<file path="src/rtl/if_stage.sv">
// Instruction fetch stage: issues sequential fetches, buffers returned words in a
// 2-entry skid FIFO, and handles aligned redirects and misaligned-target faults.
module if_stage #(
  parameter logic [31:0] RESET_PC = 32'h0000_0000,
  parameter logic [31:0] NOP_WORD = 32'h0000_0013
) (
  input  logic        clk,
  input  logic        rst_n,
  output logic        imem_en,
  output logic [31:0] imem_addr,
  input  logic [31:0] imem_rdata,
  input  logic        redirect_valid,
  input  logic [31:0] redirect_pc,
  output logic        out_valid,
  input  logic        out_ready,
  output logic [31:0] out_pc,
  output logic [31:0] out_instr,
  output logic        out_fault
);

  typedef enum logic [1:0] {RUN = 2'd0, FAULT = 2'd1, HALT = 2'd2} state_e;

  typedef struct packed {
    logic [31:0] pc;
    logic [31:0] instr;
    logic        fault;
  } entry_t;

  state_e            state_q, state_d;
  logic [31:0]       pc_q, pc_d;
  logic              inflight_q, inflight_d;
  logic [31:0]       inflight_pc_q, inflight_pc_d;
  logic [31:0]       fault_pc_q, fault_pc_d;
  logic [1:0]        count_q, count_d;
  entry_t [1:0]      fifo_q, fifo_d;

  logic              redir_ok, redir_bad;
  logic              pop, push, fault_push, wr, wr_idx, issue;
  logic [2:0]        occ_after_pop;

  always_comb begin
    redir_ok   = redirect_valid & (redirect_pc[1:0] == 2'b00);
    redir_bad  = redirect_valid & (redirect_pc[1:0] != 2'b00);
    out_valid  = rst_n & (count_q != 2'd0) & ~redirect_valid;
    pop        = out_valid & out_ready;
    push       = inflight_q & ~redirect_valid;
    fault_push = (state_q == FAULT) & ~redirect_valid;
    wr         = push | fault_push;
    wr_idx     = (count_q - {1'b0, pop}) != 2'd0;
    // Only issue when the returning word is guaranteed a free FIFO slot.
    occ_after_pop = {1'b0, count_q} + {2'b00, inflight_q} - {2'b00, pop};
    issue      = (state_q == RUN) & ~redirect_valid & (occ_after_pop <= 3'd1);

    imem_en    = rst_n & (redir_ok | issue);
    imem_addr  = redir_ok ? redirect_pc : pc_q;

    out_pc     = out_valid ? fifo_q[0].pc    : 32'd0;
    out_instr  = out_valid ? fifo_q[0].instr : NOP_WORD;
    out_fault  = out_valid ? fifo_q[0].fault : 1'b0;
  end

  always_comb begin
    state_d       = state_q;
    pc_d          = pc_q;
    inflight_d    = 1'b0;
    inflight_pc_d = inflight_pc_q;
    fault_pc_d    = fault_pc_q;
    fifo_d        = fifo_q;
    count_d       = count_q;
    if (redir_ok) begin
      count_d       = 2'd0;
      inflight_d    = 1'b1;
      inflight_pc_d = redirect_pc;
      pc_d          = redirect_pc + 32'd4;
      state_d       = RUN;
    end else if (redir_bad) begin
      count_d    = 2'd0;
      fault_pc_d = redirect_pc;
      state_d    = FAULT;
    end else begin
      if (pop) fifo_d[0] = fifo_q[1];
      if (push)
        fifo_d[wr_idx] = '{pc: inflight_pc_q, instr: imem_rdata, fault: 1'b0};
      else if (fault_push)
        fifo_d[wr_idx] = '{pc: fault_pc_q, instr: NOP_WORD, fault: 1'b1};
      count_d = count_q + {1'b0, wr} - {1'b0, pop};
      if (issue) begin
        inflight_d    = 1'b1;
        inflight_pc_d = pc_q;
        pc_d          = pc_q + 32'd4;
      end
      if (state_q == FAULT) state_d = HALT;
    end
  end

  always_ff @(posedge clk) begin
    if (!rst_n) begin
      state_q       <= RUN;
      pc_q          <= RESET_PC;
      inflight_q    <= 1'b0;
      inflight_pc_q <= 32'd0;
      fault_pc_q    <= 32'd0;
      count_q       <= 2'd0;
      fifo_q        <= '0;
    end else begin
      state_q       <= state_d;
      pc_q          <= pc_d;
      inflight_q    <= inflight_d;
      inflight_pc_q <= inflight_pc_d;
      fault_pc_q    <= fault_pc_d;
      count_q       <= count_d;
      fifo_q        <= fifo_d;
    end
  end

endmodule

</file>
<file path="config.mk">
export PLATFORM = ihp-sg13g2
export DESIGN_NAME = if_stage
export DESIGN_NICKNAME = d
export VERILOG_FILES = /design/src/rtl/if_stage.sv
export SDC_FILE = /design/constraint.sdc
export NUM_CORES = 1
export LEC_CHECK = 0
export ABC_CLOCK_PERIOD_IN_PS = 1700
export BUFFER_PORTS_ARGS = -buffer_cell sg13g2_buf_2
export CORE_AREA = 20 20 243 268
export CTS_CLUSTER_SIZE = 6
export DETAILED_ROUTE_END_ITERATION = 6
export DIE_AREA = 0 0 263 288
export GPL_TIMING_DRIVEN = 0
export PLACE_DENSITY = 0.67
export SETUP_SLACK_MARGIN = 0.3
export SLEW_MARGIN = 20
export SYNTH_ARGS = -nofsm -noshare
export SYNTH_HDL_FRONTEND = slang
export SYNTH_SLANG_ARGS = --single-unit
</file>
<file path="constraint.sdc">
create_clock -name clk -period 1.7 [get_ports clk]
set_clock_uncertainty 0.05 [all_clocks]
set_input_delay 0.17 -clock clk [delete_from_list [all_inputs] [get_ports clk]]
set_output_delay 0.17 -clock clk [all_outputs]
set_load 0.02 [all_outputs]
</file>
# Yosys cells after proc, flatten, opt, wreduce, memory -nomap -nowiden
# Cells that the tools add are included.
# W data, S select, Z words.
word_totals:
  reg_bits: 231
  wordCells: 80
classes:
  add_sub_neg: 7
  n_lt_le_gt_ge: 3
  eq_ne: 2
  mux: 24
  bitwise_logic: 16
  reduce_logical: 15
ops:
  columns: ["operator", "n"]
  rows:
  - ["$mux W32", 9]
  - ["$bwmux W130", 2]
  - ["$mux W130", 2]
  - ["$mux W65", 4]
  - ["$demux W65 S1", 1]
  - ["$add A32 B3 Y32 const B", 2]
  - ["$reduce_bool A2 Y1", 6]
  - ["$and A1 B1 Y1", 10]
  - ["$mux W1", 6]
  - ["$reduce_and A2 Y1", 3]
  - ["$logic_not A2 Y1", 2]
  - ["$not A1 Y1", 4]
  - ["$sub A2 B1 Y2", 2]
  - ["$add A2 B1 Y3", 1]
  - ["$le A3 B1 Y1 const B", 1]
  - ["$reduce_and A3 Y1", 1]
  - ["$reduce_or A3 Y1", 1]
  - ["$sub A3 B1 Y3", 1]
  - ["$add A2 B1 Y2", 1]
  - ["$eq A2 B1 Y1 const B", 1]
  - ["$lt A1 B2 Y1 const B", 1]
  - ["$ne A2 B2 Y1 const B", 1]
  - ["$or A1 B1 Y1", 2]
  - ["$reduce_or A2 Y1", 1]
  - ["other kinds (2)", 2]

# Depth between registers and ports, before layout
# Gate-level depths: netlist (run 1).
logic_depth:
  ltp_word: 13
  depth_mapped: 12
  depth_no_buf: 8

# Worst setup path after synthesis (run 1)
# Ideal clock, no wire load.
synth_path:
  path_kind: "input to register"
  startpoint: "input port redirect_pc[1]"
  endpoint: "register pc_q[22]"
  arrival_time_ns: 1.218
  setup_slack_ns: 0.303
  path_stages: 9
  n_path_buf: 2
  path_cell_list: "or2_1 buf_8 nor2_1 buf_2 mux2_1 nor4_2 nor2b_2 xnor2_1 a21oi_1"
synth_via:
  elab_chain_len: 4
  elab_cells_between_ends: 9
  classes_between: "1 x add/sub; 1 x eq/ne; 1 x mux; 2 x bitwise; 4 x reduce/logical"
synth_rtl:
  columns: ["element", "line", "text"]
  rows:
  - ["start, declared", "13", "input logic [31:0] redirect_pc,"]
  - ["parallel branches: the longest is 4 deep, another holds $add A32 B3 Y32", null, null]
  - ["end signal, assigned", "107", "pc_q <= pc_d;"]
  - ["end, declared", "30", "logic [31:0] pc_q, pc_d;"]
# Several ways; the timed one is not identified.
# A chain may end at the register's enable or synchronous reset.

# Worst setup path in the final report (run 1)
layout_path:
  startpoint: "register state_q[0]"
  endpoint: "register pc_q[29]"
layout_via:
  elab_chain_len: 5
layout_rtl:
  columns: ["element", "line", "text"]
  rows:
  - ["start, declared", "29", "state_e state_q, state_d;"]
  - ["start signal, assigned", "106", "state_q <= state_d;"]
  - ["$logic_not A2 Y1", "52", "issue = (state_q == RUN) & ~redirect_valid & (occ_after_pop <= 3'd1);"]
  - ["$and A1 B1 Y1 (2 in series)", "52", null]
  - ["$reduce_bool A2 Y1 (no line)", null, null]
  - ["$reduce_and A2 Y1 (no line)", null, null]
# Every way passes these cells.

==> results by group, run 1 <==
Run status
  • Status: finished clean

Detailed routing
  • DRT iter0 DRCs: 1193
  • Wire length on Metal4: 8461 µm
  • Drt via density: 6.318
  • WL final: 76030 µm
  • Wl on Metal2: 37040 µm
  • TritonRoute pass-1 iters: 6
  • DR top layer: Metal5
  • DR WL Metal3: 30490 µm
  • # DRC: 0
  • Final ANT Viol Nets: 0
  • Via count: 14.31k
  • Wirelength per Cell: 33.57 µm

Synthesis
  • Yosys top cell area share: 0.4650
  • Area of the mapped netlist: 24340 µm²
  • Ranking of synthesized cells by instance count: 231 x dfrbpq_1, 154 x nor2_1, 141 x a21oi_1
  • Mapped Cells: 1535
  • Post-synthesis cell type count: 36
  • Post-synthesis xor/xnor area fraction: 0.01372
  • Synthesis-stage register bit count: 231
  • Count leader, synth: dfrbpq_1
  • Sequential element share of the synthesized area: 0.4650
  • Synth warnings: 1
  • Mux cell area share after synthesis: 0.1044
  • Post-synth top area cell: dfrbpq_1
  • Mapped Avg Cell Area: 15.86 µm²
  • Compound-cell area share of the yosys netlist: 0.1492
  • Ranking of synthesized cells by area: dfrbpq_1 46%, mux2_1 10%, a21oi_1 5.3%, o21ai_1 4.8%, nor2_1 4.6%
  • Main combinational cell family by area after synthesis: simple AND/OR/NAND/NOR gates
  • Top_reg_cell synth: dfrbpq_1
  • Post-synthesis simple-gate area fraction: 0.2093

Cells and area
  • N_diodes: 0
  • Layout area overhead: 51.27%
  • Non-Filler Instances: 2265
  • Final Util: 0.6834
  • Layout Nets: 2333
  • Share of layout cells above drive strength 1: 0.2711

CTS
  • CTS root buffer: buf_8
  • CTS Buf Count: 48
  • Worst-path clk slew: 0.02 ns
  • Clk buf depth: 3
  • CTS sink cnt: 231
  • Worst-Skew Late Latency: 0.31 ns
  • CTS tree: built
  • H-tree levels: 3

Timing
  • RSZ-0062 raised after global routing: yes
  • Worst-Margin Slew: 0.3564 ns
  • Endpoints failing setup: 0
  • Max-fanout violation count: 0
  • Crit share post-route: 0.9657
  • Final setup margin: 0.05827 ns
  • Fmax: 609.1 MHz
  • Setup TNS: 0 ns
  • Hold_ws: 0.03283 ns
  • Max-slew violation count: 0
  • Fin crit period: 1.642 ns
  • Max-slew headroom: 0.8579
  • Final Hold Fails: 0

GRT
  • Global-route wire length before repair: 103800 µm
  • Initial antenna violation count: 0
  • Maximum number of pins on one net before global-route repair: 9
  • Congestion Overflow GR: 0
  • GRT Total Usage: 0.1203
  • Vias in the first global route: 13.31k

Worst setup path
  • Worst EP required: 1.83 ns
  • Crit path largest cell delay: 0.18 ns
  • Worst setup SP type: register
  • Cell mode on critical path: buf_1
  • Critical Path End Type: register
  • CP Data Arrival Time: 1.77 ns
  • Family with the most delay on the worst path: buffers and inverters
  • Critical path class: register to register
  • CP bufs+invs: 9
  • Slowest cell on the critical path: dfrbpq_2
  • Critical path, cell by cell: buf_8 > nor3_2 > and2_1 > a22oi_1 > buf_4 > buf_16 > nand2_2 > nand2_2 > inv_4 > buf_1 > buf_1 > buf_1 > buf_1 > buf_1 > nand2b_1 > o21ai_1
  • Worst Path Max Fanout: 3

Die
  • Die area: 75740 µm²
  • Core area: 53880 µm²
  • Starting Density: 0.4518
  • Num ports: 167
  • Die X: 263 µm
  • Taps Inserted: 0
  • Height of the die: 288 µm
  • Row count: 64

Pwr
  • P per Cell Area: 423.1 nW/µm²
  • VDD IR max: 0.007121 V
  • Static leakage: 1450 nW

Place
  • Routability cong.: 0.5503
  • Cells after DPL: 2054
  • DPL Wire Length: 54370 µm
  • Worst slack, placed: -0.6562 ns
  • Port Buffers: 164

Run
  • Max_cap viols: 0

Min path
  • Worst hold-check path type: primary input to register
==> worst min-delay path, cell delays in order <==
cell,delay [ns]
buf_2,0.08
nand2_1,0.07
nor2_1,0.04
==> placed cells by master, fill, tap and decap left out, types with 7 or more instances in the layout <==
| cell type | n |
|---|---|
| a21o_1 | 9 |
| a21oi_1 | 104 |
| a21oi_2 | 41 |
| a22oi_1 | 94 |
| and2_1 | 53 |
| and2_2 | 22 |
| buf_1 | 198 |
| buf_16 | 98 |
| buf_2 | 160 |
| buf_4 | 31 |
| buf_8 | 129 |
| dfrbpq_1 | 223 |
| dfrbpq_2 | 8 |
| dlygate4sd3_1 | 29 |
| inv_1 | 12 |
| mux2_1 | 139 |
| nand2_1 | 123 |
| nand2_2 | 17 |
| nand2b_1 | 67 |
| nand3_1 | 68 |
| nand4_1 | 7 |
| nor2_1 | 109 |
| nor2_2 | 46 |
| nor3_1 | 12 |
| nor3_2 | 38 |
| nor4_2 | 9 |
| o21ai_1 | 128 |
| tiehi | 231 |
| xnor2_1 | 14 |
| xor2_1 | 9 |
==> repair_timing <==
action                     4_1_cts  5_1_grt
hold endpoints to repair        29        0
pin swaps                       60       86
hold buffers                    29        0
gates cloned                     0        0
setup endpoints to repair      292      262
setup buffers                   53       79
resized for setup              382      247
==> through the flow <==
step / total power (W) / instance area [µm²]
global placement: 0.009102 / 27500
floorplan: 0.008680 / 26010
global route: 0.01594 / 36820
detailed placement: 0.009227 / 28410
CTS: 0.01526 / 34090
finish: 0.01558 / 36820
==> registers in the layout (all words and copies together) (netlist names) <==
name,cells
pc_q,32
state_q,2
fifo_q,130
fault_pc_q,32
inflight_q,1
inflight_pc_q,32
count_q,2
==> worst paths after layout <==
check / startpoint / to / slack, ns / cells after the start
max: state_q[0] / pc_q[29] / 0.06 / 16
min: rst_n / count_q[0] / 0.03 / 3
max reg2reg: state_q[0] / pc_q[29] / 0.06 / 16
min reg2reg: pc_q[30] / pc_q[30] / 0.24 / 2
==> power by group <==
part / internal, W / switching, W / total (W)
logic: 0.00101 / 0.00106 / 0.00208
clock network: 0.00383 / 0.00183 / 0.00566
registers: 0.00768 / 0.000160 / 0.00784
total: 0.0125 / 0.00305 / 0.0156
==> final cells by class <==
class                           count  area, µm²
Clock buffer                       50       2050
Multi-Input combinational cell   1140      12380
Timing Repair Buffer              450       6860
Buffer                            145       2390
Fill cell                        2370      17060
Tie cell                          231       1677
Inverter                           18      130.6
Sequential cell                   231      11330
==> routing by layer <==
layer   vias to the layer above  global-route usage
Metal3                      869              0.1782
Metal5                        -                   0
Metal1                     6772                   -
Metal4                       17             0.01392
Metal2                     6653              0.3032
==> cell families (layout without fill, tap and decap cells) <==
| kind of cell | count (synthesis) | count (layout) |
|---|---|---|
| other | 1 | 231 |
| muxes | 140 | 140 |
| and+or+nand+nor | 601 | 601 |
| xor gates and xnor gates | 23 | 23 |
| DFF | 231 | 231 |
| buffers and inverters | 163 | 663 |
| AOI/OAI and AO/OA | 376 | 376 |
Note: power is estimated with default switching activity, not from simulation.
==> run 2, diff against run 1 <==
--- a/config.mk
+++ b/config.mk
@@ -5,7 +5,7 @@
 export SDC_FILE = /design/constraint.sdc
 export NUM_CORES = 1
 export LEC_CHECK = 0
-export ABC_CLOCK_PERIOD_IN_PS = 1700
+export ABC_CLOCK_PERIOD_IN_PS = 1600
 export BUFFER_PORTS_ARGS = -buffer_cell sg13g2_buf_2
 export CORE_AREA = 20 20 243 268
 export CTS_CLUSTER_SIZE = 6
==> constraint.sdc (replaced) <==
create_clock -name clk -period 1.6 [get_ports clk]
set_clock_uncertainty 0.05 [all_clocks]
set_input_delay 0.16 -clock clk [delete_from_list [all_inputs] [get_ports clk]]
set_output_delay 0.16 -clock clk [all_outputs]
set_load 0.02 [all_outputs]
==> run 2 against run 1 <==
Against the previous run: the flow now finishes with violations (negative setup slack); first-iteration DRC count rose by 42%; critical path depth fell by 2; final area up 11%; setup slack lost 0.17 ns; sequential share of layout area shrank 3.1 points; sequential power is 6.0% higher; wire length is 21% higher; via count up 13%; largest cell class is now non-clock buffers; highest routed layer unchanged.
==> results by group, run 2 (synthesis gave the netlist of run 1 again) <==
Run status
  • Status: finished with violations
  • Failing checks: negative setup slack

GRT
  • Vias in the first global route: 14.08k (+5.8%)
  • Global-route wire length before repair: 112000 µm (+7.9%)
  • Initial antenna violation count: 0 (unchanged)
  • Congestion Overflow GR: 0 (unchanged)
  • GRT Total Usage: 0.1294 (+0.009104)
  • Maximum number of pins on one net before global-route repair: 9 (unchanged)

Place
  • Worst slack, placed: -0.7223 ns (-0.06615 ns)
  • Routability cong.: 0.5208 (-5.4%)
  • Port Buffers: 164 (unchanged)
  • DPL Wire Length: 54360 µm (about the same)
  • Cells after DPL: 2055 (+0.049%)

Detailed routing
  • DRT iter0 DRCs: 1693 (+42%)
  • Via count: 16.15k (+13%)
  • WL final: 92190 µm (+21%)
  • TritonRoute pass-1 iters: 5 (-1)
  • Drt via density: 6.814 (+7.8%)
  • Final ANT Viol Nets: 0 (unchanged)
  • Wirelength per Cell: 38.90 µm (+16%)
  • # DRC: 0 (unchanged)

Cells and area
  • Non-Filler Instances: 2370 (+4.6%)
  • Commonest non-fill, non-tap cells in the layout: 232 x buf_1, 231 x tiehi, 226 x dfrbpq_1, 175 x buf_16, 150 x buf_8
  • Commonest non-fill, non-tap cell in the layout: buf_1
  • Layout area overhead: 67.90%
  • Fill count: 1865 (-21%)
  • Most flops, register: fifo_q
  • Share of layout cells above drive strength 1: 0.3000 (+0.02892)
  • Max reg flops: 130 (unchanged)
  • Final Util: 0.7585 (+0.07513)
  • N_diodes: 0 (unchanged)
  • Layout Nets: 2438 (+4.5%)

CTS
  • Worst-path clk slew: 0.02 ns (about the same)
  • CTS sink cnt: 231 (unchanged)
  • CTS root buffer: buf_8
  • H-tree levels: 3 (unchanged)
  • Worst-Skew Late Latency: 0.32 ns (about the same)
  • CTS tree: built
  • CTS Buf Count: 48 (unchanged)
  • Clk buf depth: 3 (unchanged)

Die
  • Core area: 53880 µm² (unchanged)
  • Height of the die: 288 µm (unchanged)
  • Die X: 263 µm (unchanged)
  • Row count: 64 (unchanged)
  • Num ports: 167 (unchanged)
  • Die area: 75740 µm² (unchanged)
  • Taps Inserted: 0 (unchanged)
  • Starting Density: 0.4518 (unchanged)

Min path
  • Worst hold-check path type: primary input to register

Timing
  • Max-slew violation count: 0 (unchanged)
  • RSZ-0062 raised after global routing: yes
  • Fin crit period: 1.714 ns (+0.07208 ns)
  • Final Hold Fails: 0 (unchanged)
  • Max-fanout violation count: 0 (unchanged)
  • Endpoints failing setup: 31 (+31)
  • Max-slew headroom: 0.8684 (+0.01047)
  • Hold_ws: 0.02793 ns (-0.004906 ns)
  • Fmax: 583.5 MHz (-4.2%)
  • Crit share post-route: 1.071 (+0.1054)
  • Worst-Margin Slew: 0.3301 ns (-0.02625 ns)
  • Final setup margin: -0.1138 ns (-0.1721 ns)

Pwr
  • P per Cell Area: 424.2 nW/µm² (+0.27%)
  • Static leakage: 1359 nW (-6.3%)
  • VDD IR max: 0.01275 V (+79%)
  • Tot Pwr: 0.01734 W (+11%)

Worst setup path
  • Critical Path End Type: register
  • CP Data Arrival Time: 1.81 ns (+0.04 ns)
  • Critical path class: register to register
  • Worst EP required: 1.69 ns (-0.14 ns)
  • Worst Path Max Fanout: 8 (+5)
  • Worst setup SP type: register

Run
  • Max_cap viols: 0 (unchanged)
==> run 2: cell types whose count changed in the layout (fill, tap and decap cells not counted), sizes merged <==
cell         before  now
buf             616  715
dlygate4sd3      29   35
==> run 2: critical path, stage by stage, from the launching register on <==
cell,delay (ns)
dfrbpq_2,0.19
buf_8,0.08
buf_1,0.07
o21ai_1,0.09
a22oi_1,0.12
buf_4,0.15
buf_8,0.08
buf_8,0.06
and2_1,0.11
buf_8,0.12
buf_16,0.08
buf_16,0.07
buf_16,0.08
nor2_2,0.04
nor3_1,0.15
==> run 2: repair_timing <==
action	in CTS	in global routing
setup buffers	110	120
pin swaps	87	147
setup endpoints to repair	308	321
resized for setup	525	347
hold endpoints to repair	35	0
hold buffers	35	0
==> run 2: area by class of cell <==
| class | count | area [µm²] | area share |
|---|---|---|---|
| Inverter | 18 | 125.2 | 0.003063 |
| Timing Repair Buffer | 555 | 10060 | 0.2462 |
| Clock buffer | 50 | 2050 | 0.05017 |
| Tie cell | 231 | 1677 | 0.04102 |
| Multi-Input combinational cell | 1140 | 12470 | 0.3051 |
| Sequential cell | 231 | 11330 | 0.2771 |
| Buffer | 145 | 3161 | 0.07734 |
==> run 2: stage by stage <==
stage / TNS [ns] / cell area (µm²)
4_1_cts: 0 / 36270
2_1_floorplan: 0 / 26250
3_5_place_dp: -108.01 / 28650
5_1_grt: -6.394 / 40870
6_report: -1.263 / 40870
3_3_place_gp: -16.24 / 27740
==> run 2: path summary, 6_finish.rpt <==
path | startpoint | to | slack (ns) | cells after the start
hold / removal | redirect_pc[24] | fault_pc_q[24] | 0.03 | 3
setup / recovery | count_q[0] | inflight_pc_q[12] | -0.11 | 14
setup reg to reg | count_q[0] | inflight_pc_q[12] | -0.11 | 14
hold reg to reg | pc_q[1] | pc_q[1] | 0.23 | 1
==> run 2: power breakdown <==
| part | internal [W] | switching [W] | total [W] |
|---|---|---|---|
| combinational | 0.00148 | 0.00136 | 0.00283 |
| sequential | 0.00815 | 0.000157 | 0.00831 |
| clock | 0.00407 | 0.00212 | 0.00619 |
| total | 0.0137 | 0.00363 | 0.0173 |
==> run 2: routing by layer <==
metal | vias up | track usage | part of all wire | wire length (µm)
Metal3 | 1410 | 0.1973 | 0.39 | 35960
Metal2 | 7728 | 0.3184 | 0.47 | 43560
Metal4 | 48 | 0.01567 | 0.13 | 12370
Metal1 | 6963 | - | - | -
Metal5 | - | 0 | 0.0032 | 298
==> run 3, diff against run 2 <==
--- a/config.mk
+++ b/config.mk
@@ -12,7 +12,7 @@
 export DETAILED_ROUTE_END_ITERATION = 6
 export DIE_AREA = 0 0 263 288
 export GPL_TIMING_DRIVEN = 0
-export PLACE_DENSITY = 0.67
+export PLACE_DENSITY = 0.66
 export SETUP_SLACK_MARGIN = 0.3
 export SLEW_MARGIN = 20
 export SYNTH_ARGS = -nofsm -noshare
==> run 3 against run 2 <==
Against the previous run: the run still ends with negative setup slack unresolved; hold slack got worse by 0.0096 ns; wire length decreased by 6.7%; fmax increased by 4.0%; critical path depth increased by 1; flip-flop and latch count unchanged; sequential power about the same; highest routed layer unchanged; utilization decreased by 2.0 points; critical endpoint is now pc_q[30]; cell count decreased by 1.1%; global-route usage decreased by 0.11 points; register-to-register slack improved by 0.07 ns; sequential share of layout area increased by 0.79 points.
==> results by group, run 3 (synthesis gave the netlist of run 1 again) <==
Run status
  • Status: finished with violations
  • Failing checks: negative setup slack

Timing
  • Final Hold Fails: 0 (unchanged)
  • Final setup margin: -0.04855 ns (+0.06526 ns)
  • Fin crit period: 1.649 ns (-0.06526 ns)
  • Worst-Margin Slew: 0.3193 ns (-0.01076 ns)
  • Endpoints failing setup: 14 (-55%)
  • RSZ-0062 raised after global routing: yes
  • Max-slew headroom: 0.8726 (+0.004293)
  • Max-fanout violation count: 0 (unchanged)
  • Max-slew violation count: 0 (unchanged)
  • Setup TNS: -0.2721 ns (+0.9906 ns)
  • Fmax: 606.6 MHz (+4.0%)
  • Crit share post-route: 1.030 (-0.04079)

Worst setup path
  • Critical Path End Type: register
  • Worst setup SP type: register
  • Critical path class: register to register
  • Worst EP required: 1.74 ns (+0.05 ns)
  • Crit. Startpoint: state_q[0]
  • Worst Path Max Fanout: 4 (-4)
  • CP Data Arrival Time: 1.79 ns (-0.02 ns)
  • Reg-to-reg startpoint: state_q[0]

Detailed routing
  • WL final: 86010 µm (-6.7%)
  • Wirelength per Cell: 36.69 µm (-5.7%)
  • DRT iter0 DRCs: 1344 (-21%)
  • Drt via density: 6.536 (-4.1%)
  • Via count: 15.32k (-5.1%)
  • # DRC: 0 (unchanged)
  • TritonRoute pass-1 iters: 5 (unchanged)
  • Final ANT Viol Nets: 0 (unchanged)

Pwr
  • Tot Pwr: 0.01705 W (-1.6%)
  • Static leakage: 1365 nW (+0.45%)
  • VDD IR max: 0.008414 V (-34%)
  • Internal: 0.01355 W (-1.1%)
  • Clock network power share: 0.360 (+0.003)
  • P per Cell Area: 428.6 nW/µm² (+1.0%)
  • Psw: 0.003498 W (-3.7%)
  • Reg power frac: 0.487 (+0.008)
  • Comb pwr share: 0.153 (-0.010)
  • Switching power share of the total: 0.2051 (-0.004398)

Die
  • Die X: 263 µm (unchanged)
  • Taps Inserted: 0 (unchanged)
  • Height of the die: 288 µm (unchanged)
  • Row count: 64 (unchanged)
  • Die area: 75740 µm² (unchanged)
  • Core area: 53880 µm² (unchanged)
  • Num ports: 167 (unchanged)
  • Starting Density: 0.4518 (unchanged)

CTS
  • Worst-Skew Late Latency: 0.32 ns (about the same)
  • H-tree levels: 3 (unchanged)
  • Worst-path clk slew: 0.03 ns (about the same)
  • CTS sink cnt: 231 (unchanged)
  • Clk buf depth: 3 (unchanged)
  • CTS tree: built
  • CTS root buffer: buf_8
  • CTS Buf Count: 48 (unchanged)

GRT
  • Congestion Overflow GR: 0 (unchanged)
  • Initial antenna violation count: 0 (unchanged)
  • Maximum number of pins on one net before global-route repair: 9 (unchanged)
  • GRT Total Usage: 0.1284 (-0.001078)
  • Vias in the first global route: 13.94k (-0.97%)
  • Global-route wire length before repair: 110600 µm (-1.3%)

Cells and area
  • Commonest non-fill, non-tap cell in the layout: tiehi
  • N_diodes: 0 (unchanged)
  • Layout area overhead: 63.45%
  • Area of the multi-input gates: 12470 µm² (unchanged)
  • Max reg flops: 130 (unchanged)
  • Fill count: 2095 (+12%)
  • Most flops, register: fifo_q
  • Share of layout cells above drive strength 1: 0.2935 (-0.006485)
  • Final Instance Area: 39790 µm² (-2.7%)
  • Commonest non-fill, non-tap cells in the layout: 231 x tiehi, 229 x buf_1, 218 x dfrbpq_1, 155 x buf_8, 149 x buf_16
  • Non-Filler Instances: 2344 (-1.1%)
  • Register area: 11340 µm² (+0.13%)
  • Layout Nets: 2412 (-1.1%)

Place
  • Port Buffers: 164 (unchanged)
  • Routability cong.: 0.5254 (+0.88%)
  • DPL Wire Length: 54860 µm (+0.90%)
  • Cells after DPL: 2055 (unchanged)
  • Dpl cell area: 28650 µm² (unchanged)

Min path
  • Hold Crit Start: redirect_pc[30]
  • Worst hold-check path type: primary input to register

Run
  • Max_cap viols: 0 (unchanged)
-- run 3: layout make-up --
class	count	share of cell area
clock buffers	50	0.05153
plain buffers	145	0.07661
tie cells	231	0.04214
flip-flops and latches	231	0.2850
multi-input cells	1140	0.3134
inverters	18	0.003283
repair buffers	529	0.2280
-- run 3: what timing repair did --
| action | CTS | global route |
|---|---|---|
| setup endpoints to repair | 315 | 298 |
| hold buffers | 37 | 0 |
| pin swaps | 95 | 142 |
| endpoints found under the hold margin | 37 | 0 |
| setup buffers | 117 | 85 |
| gates resized for setup | 517 | 281 |
| cloned | 0 | 0 |
-- run 3: through the flow --
stage | worst slack, ns | hold WS, ns | util
after CTS | 0.07857 | 0.001222 | 0.6738
after global placement | -0.3195 | 0.2247 | 0.5148
final | -0.04855 | 0.01832 | 0.7384
after floorplan | 0.2218 | 0.1814 | -
after global routing | -0.1384 | 0.001458 | 0.7384
after detailed placement | -0.7283 | 0.2335 | 0.5318
-- run 3: final timing paths --
| kind | cells after the start | slack (ns) | to |
|---|---|---|---|
| min | 3 | 0.02 | fault_pc_q[30] |
| max reg2reg | 15 | -0.05 | pc_q[30] |
| min reg2reg | 2 | 0.25 | fifo_q[124] |
| max | 15 | -0.05 | pc_q[30] |
-- run 3: critical path, cell delays in order, from the launching register on --
cell      delay, ns
dfrbpq_1       0.18
buf_8          0.08
nor3_2         0.12
and2_1         0.14
a22oi_1        0.10
buf_4          0.12
buf_16         0.08
nand2_2        0.04
buf_1          0.07
buf_1          0.07
buf_1          0.08
buf_1          0.07
buf_1          0.07
nand3_1        0.09
mux2_1         0.15
nand2_2        0.04
-- run 3: power by group through the flow --
| stage | clock network [W] | registers (W) | logic [W] |
|---|---|---|---|
| 4_1_cts | 0.00604 | 0.00829 | 0.00220 |
| 2_1_floorplan | 0 | 0.00829 | 0.000962 |
| 5_1_grt | 0.00631 | 0.00832 | 0.00273 |
| 3_5_place_dp | 0 | 0.00834 | 0.00150 |
| 3_3_place_gp | 0 | 0.00833 | 0.00139 |
| 6_report | 0.00614 | 0.00831 | 0.00261 |
-- run 3: layer usage --
layer	track usage	up-vias	routed length (µm)
Metal1	-	6919	-
Metal2	0.3149	7187	40350
Metal3	0.1972	1178	34440
Metal4	0.01448	36	10970
Metal5	0	-	255
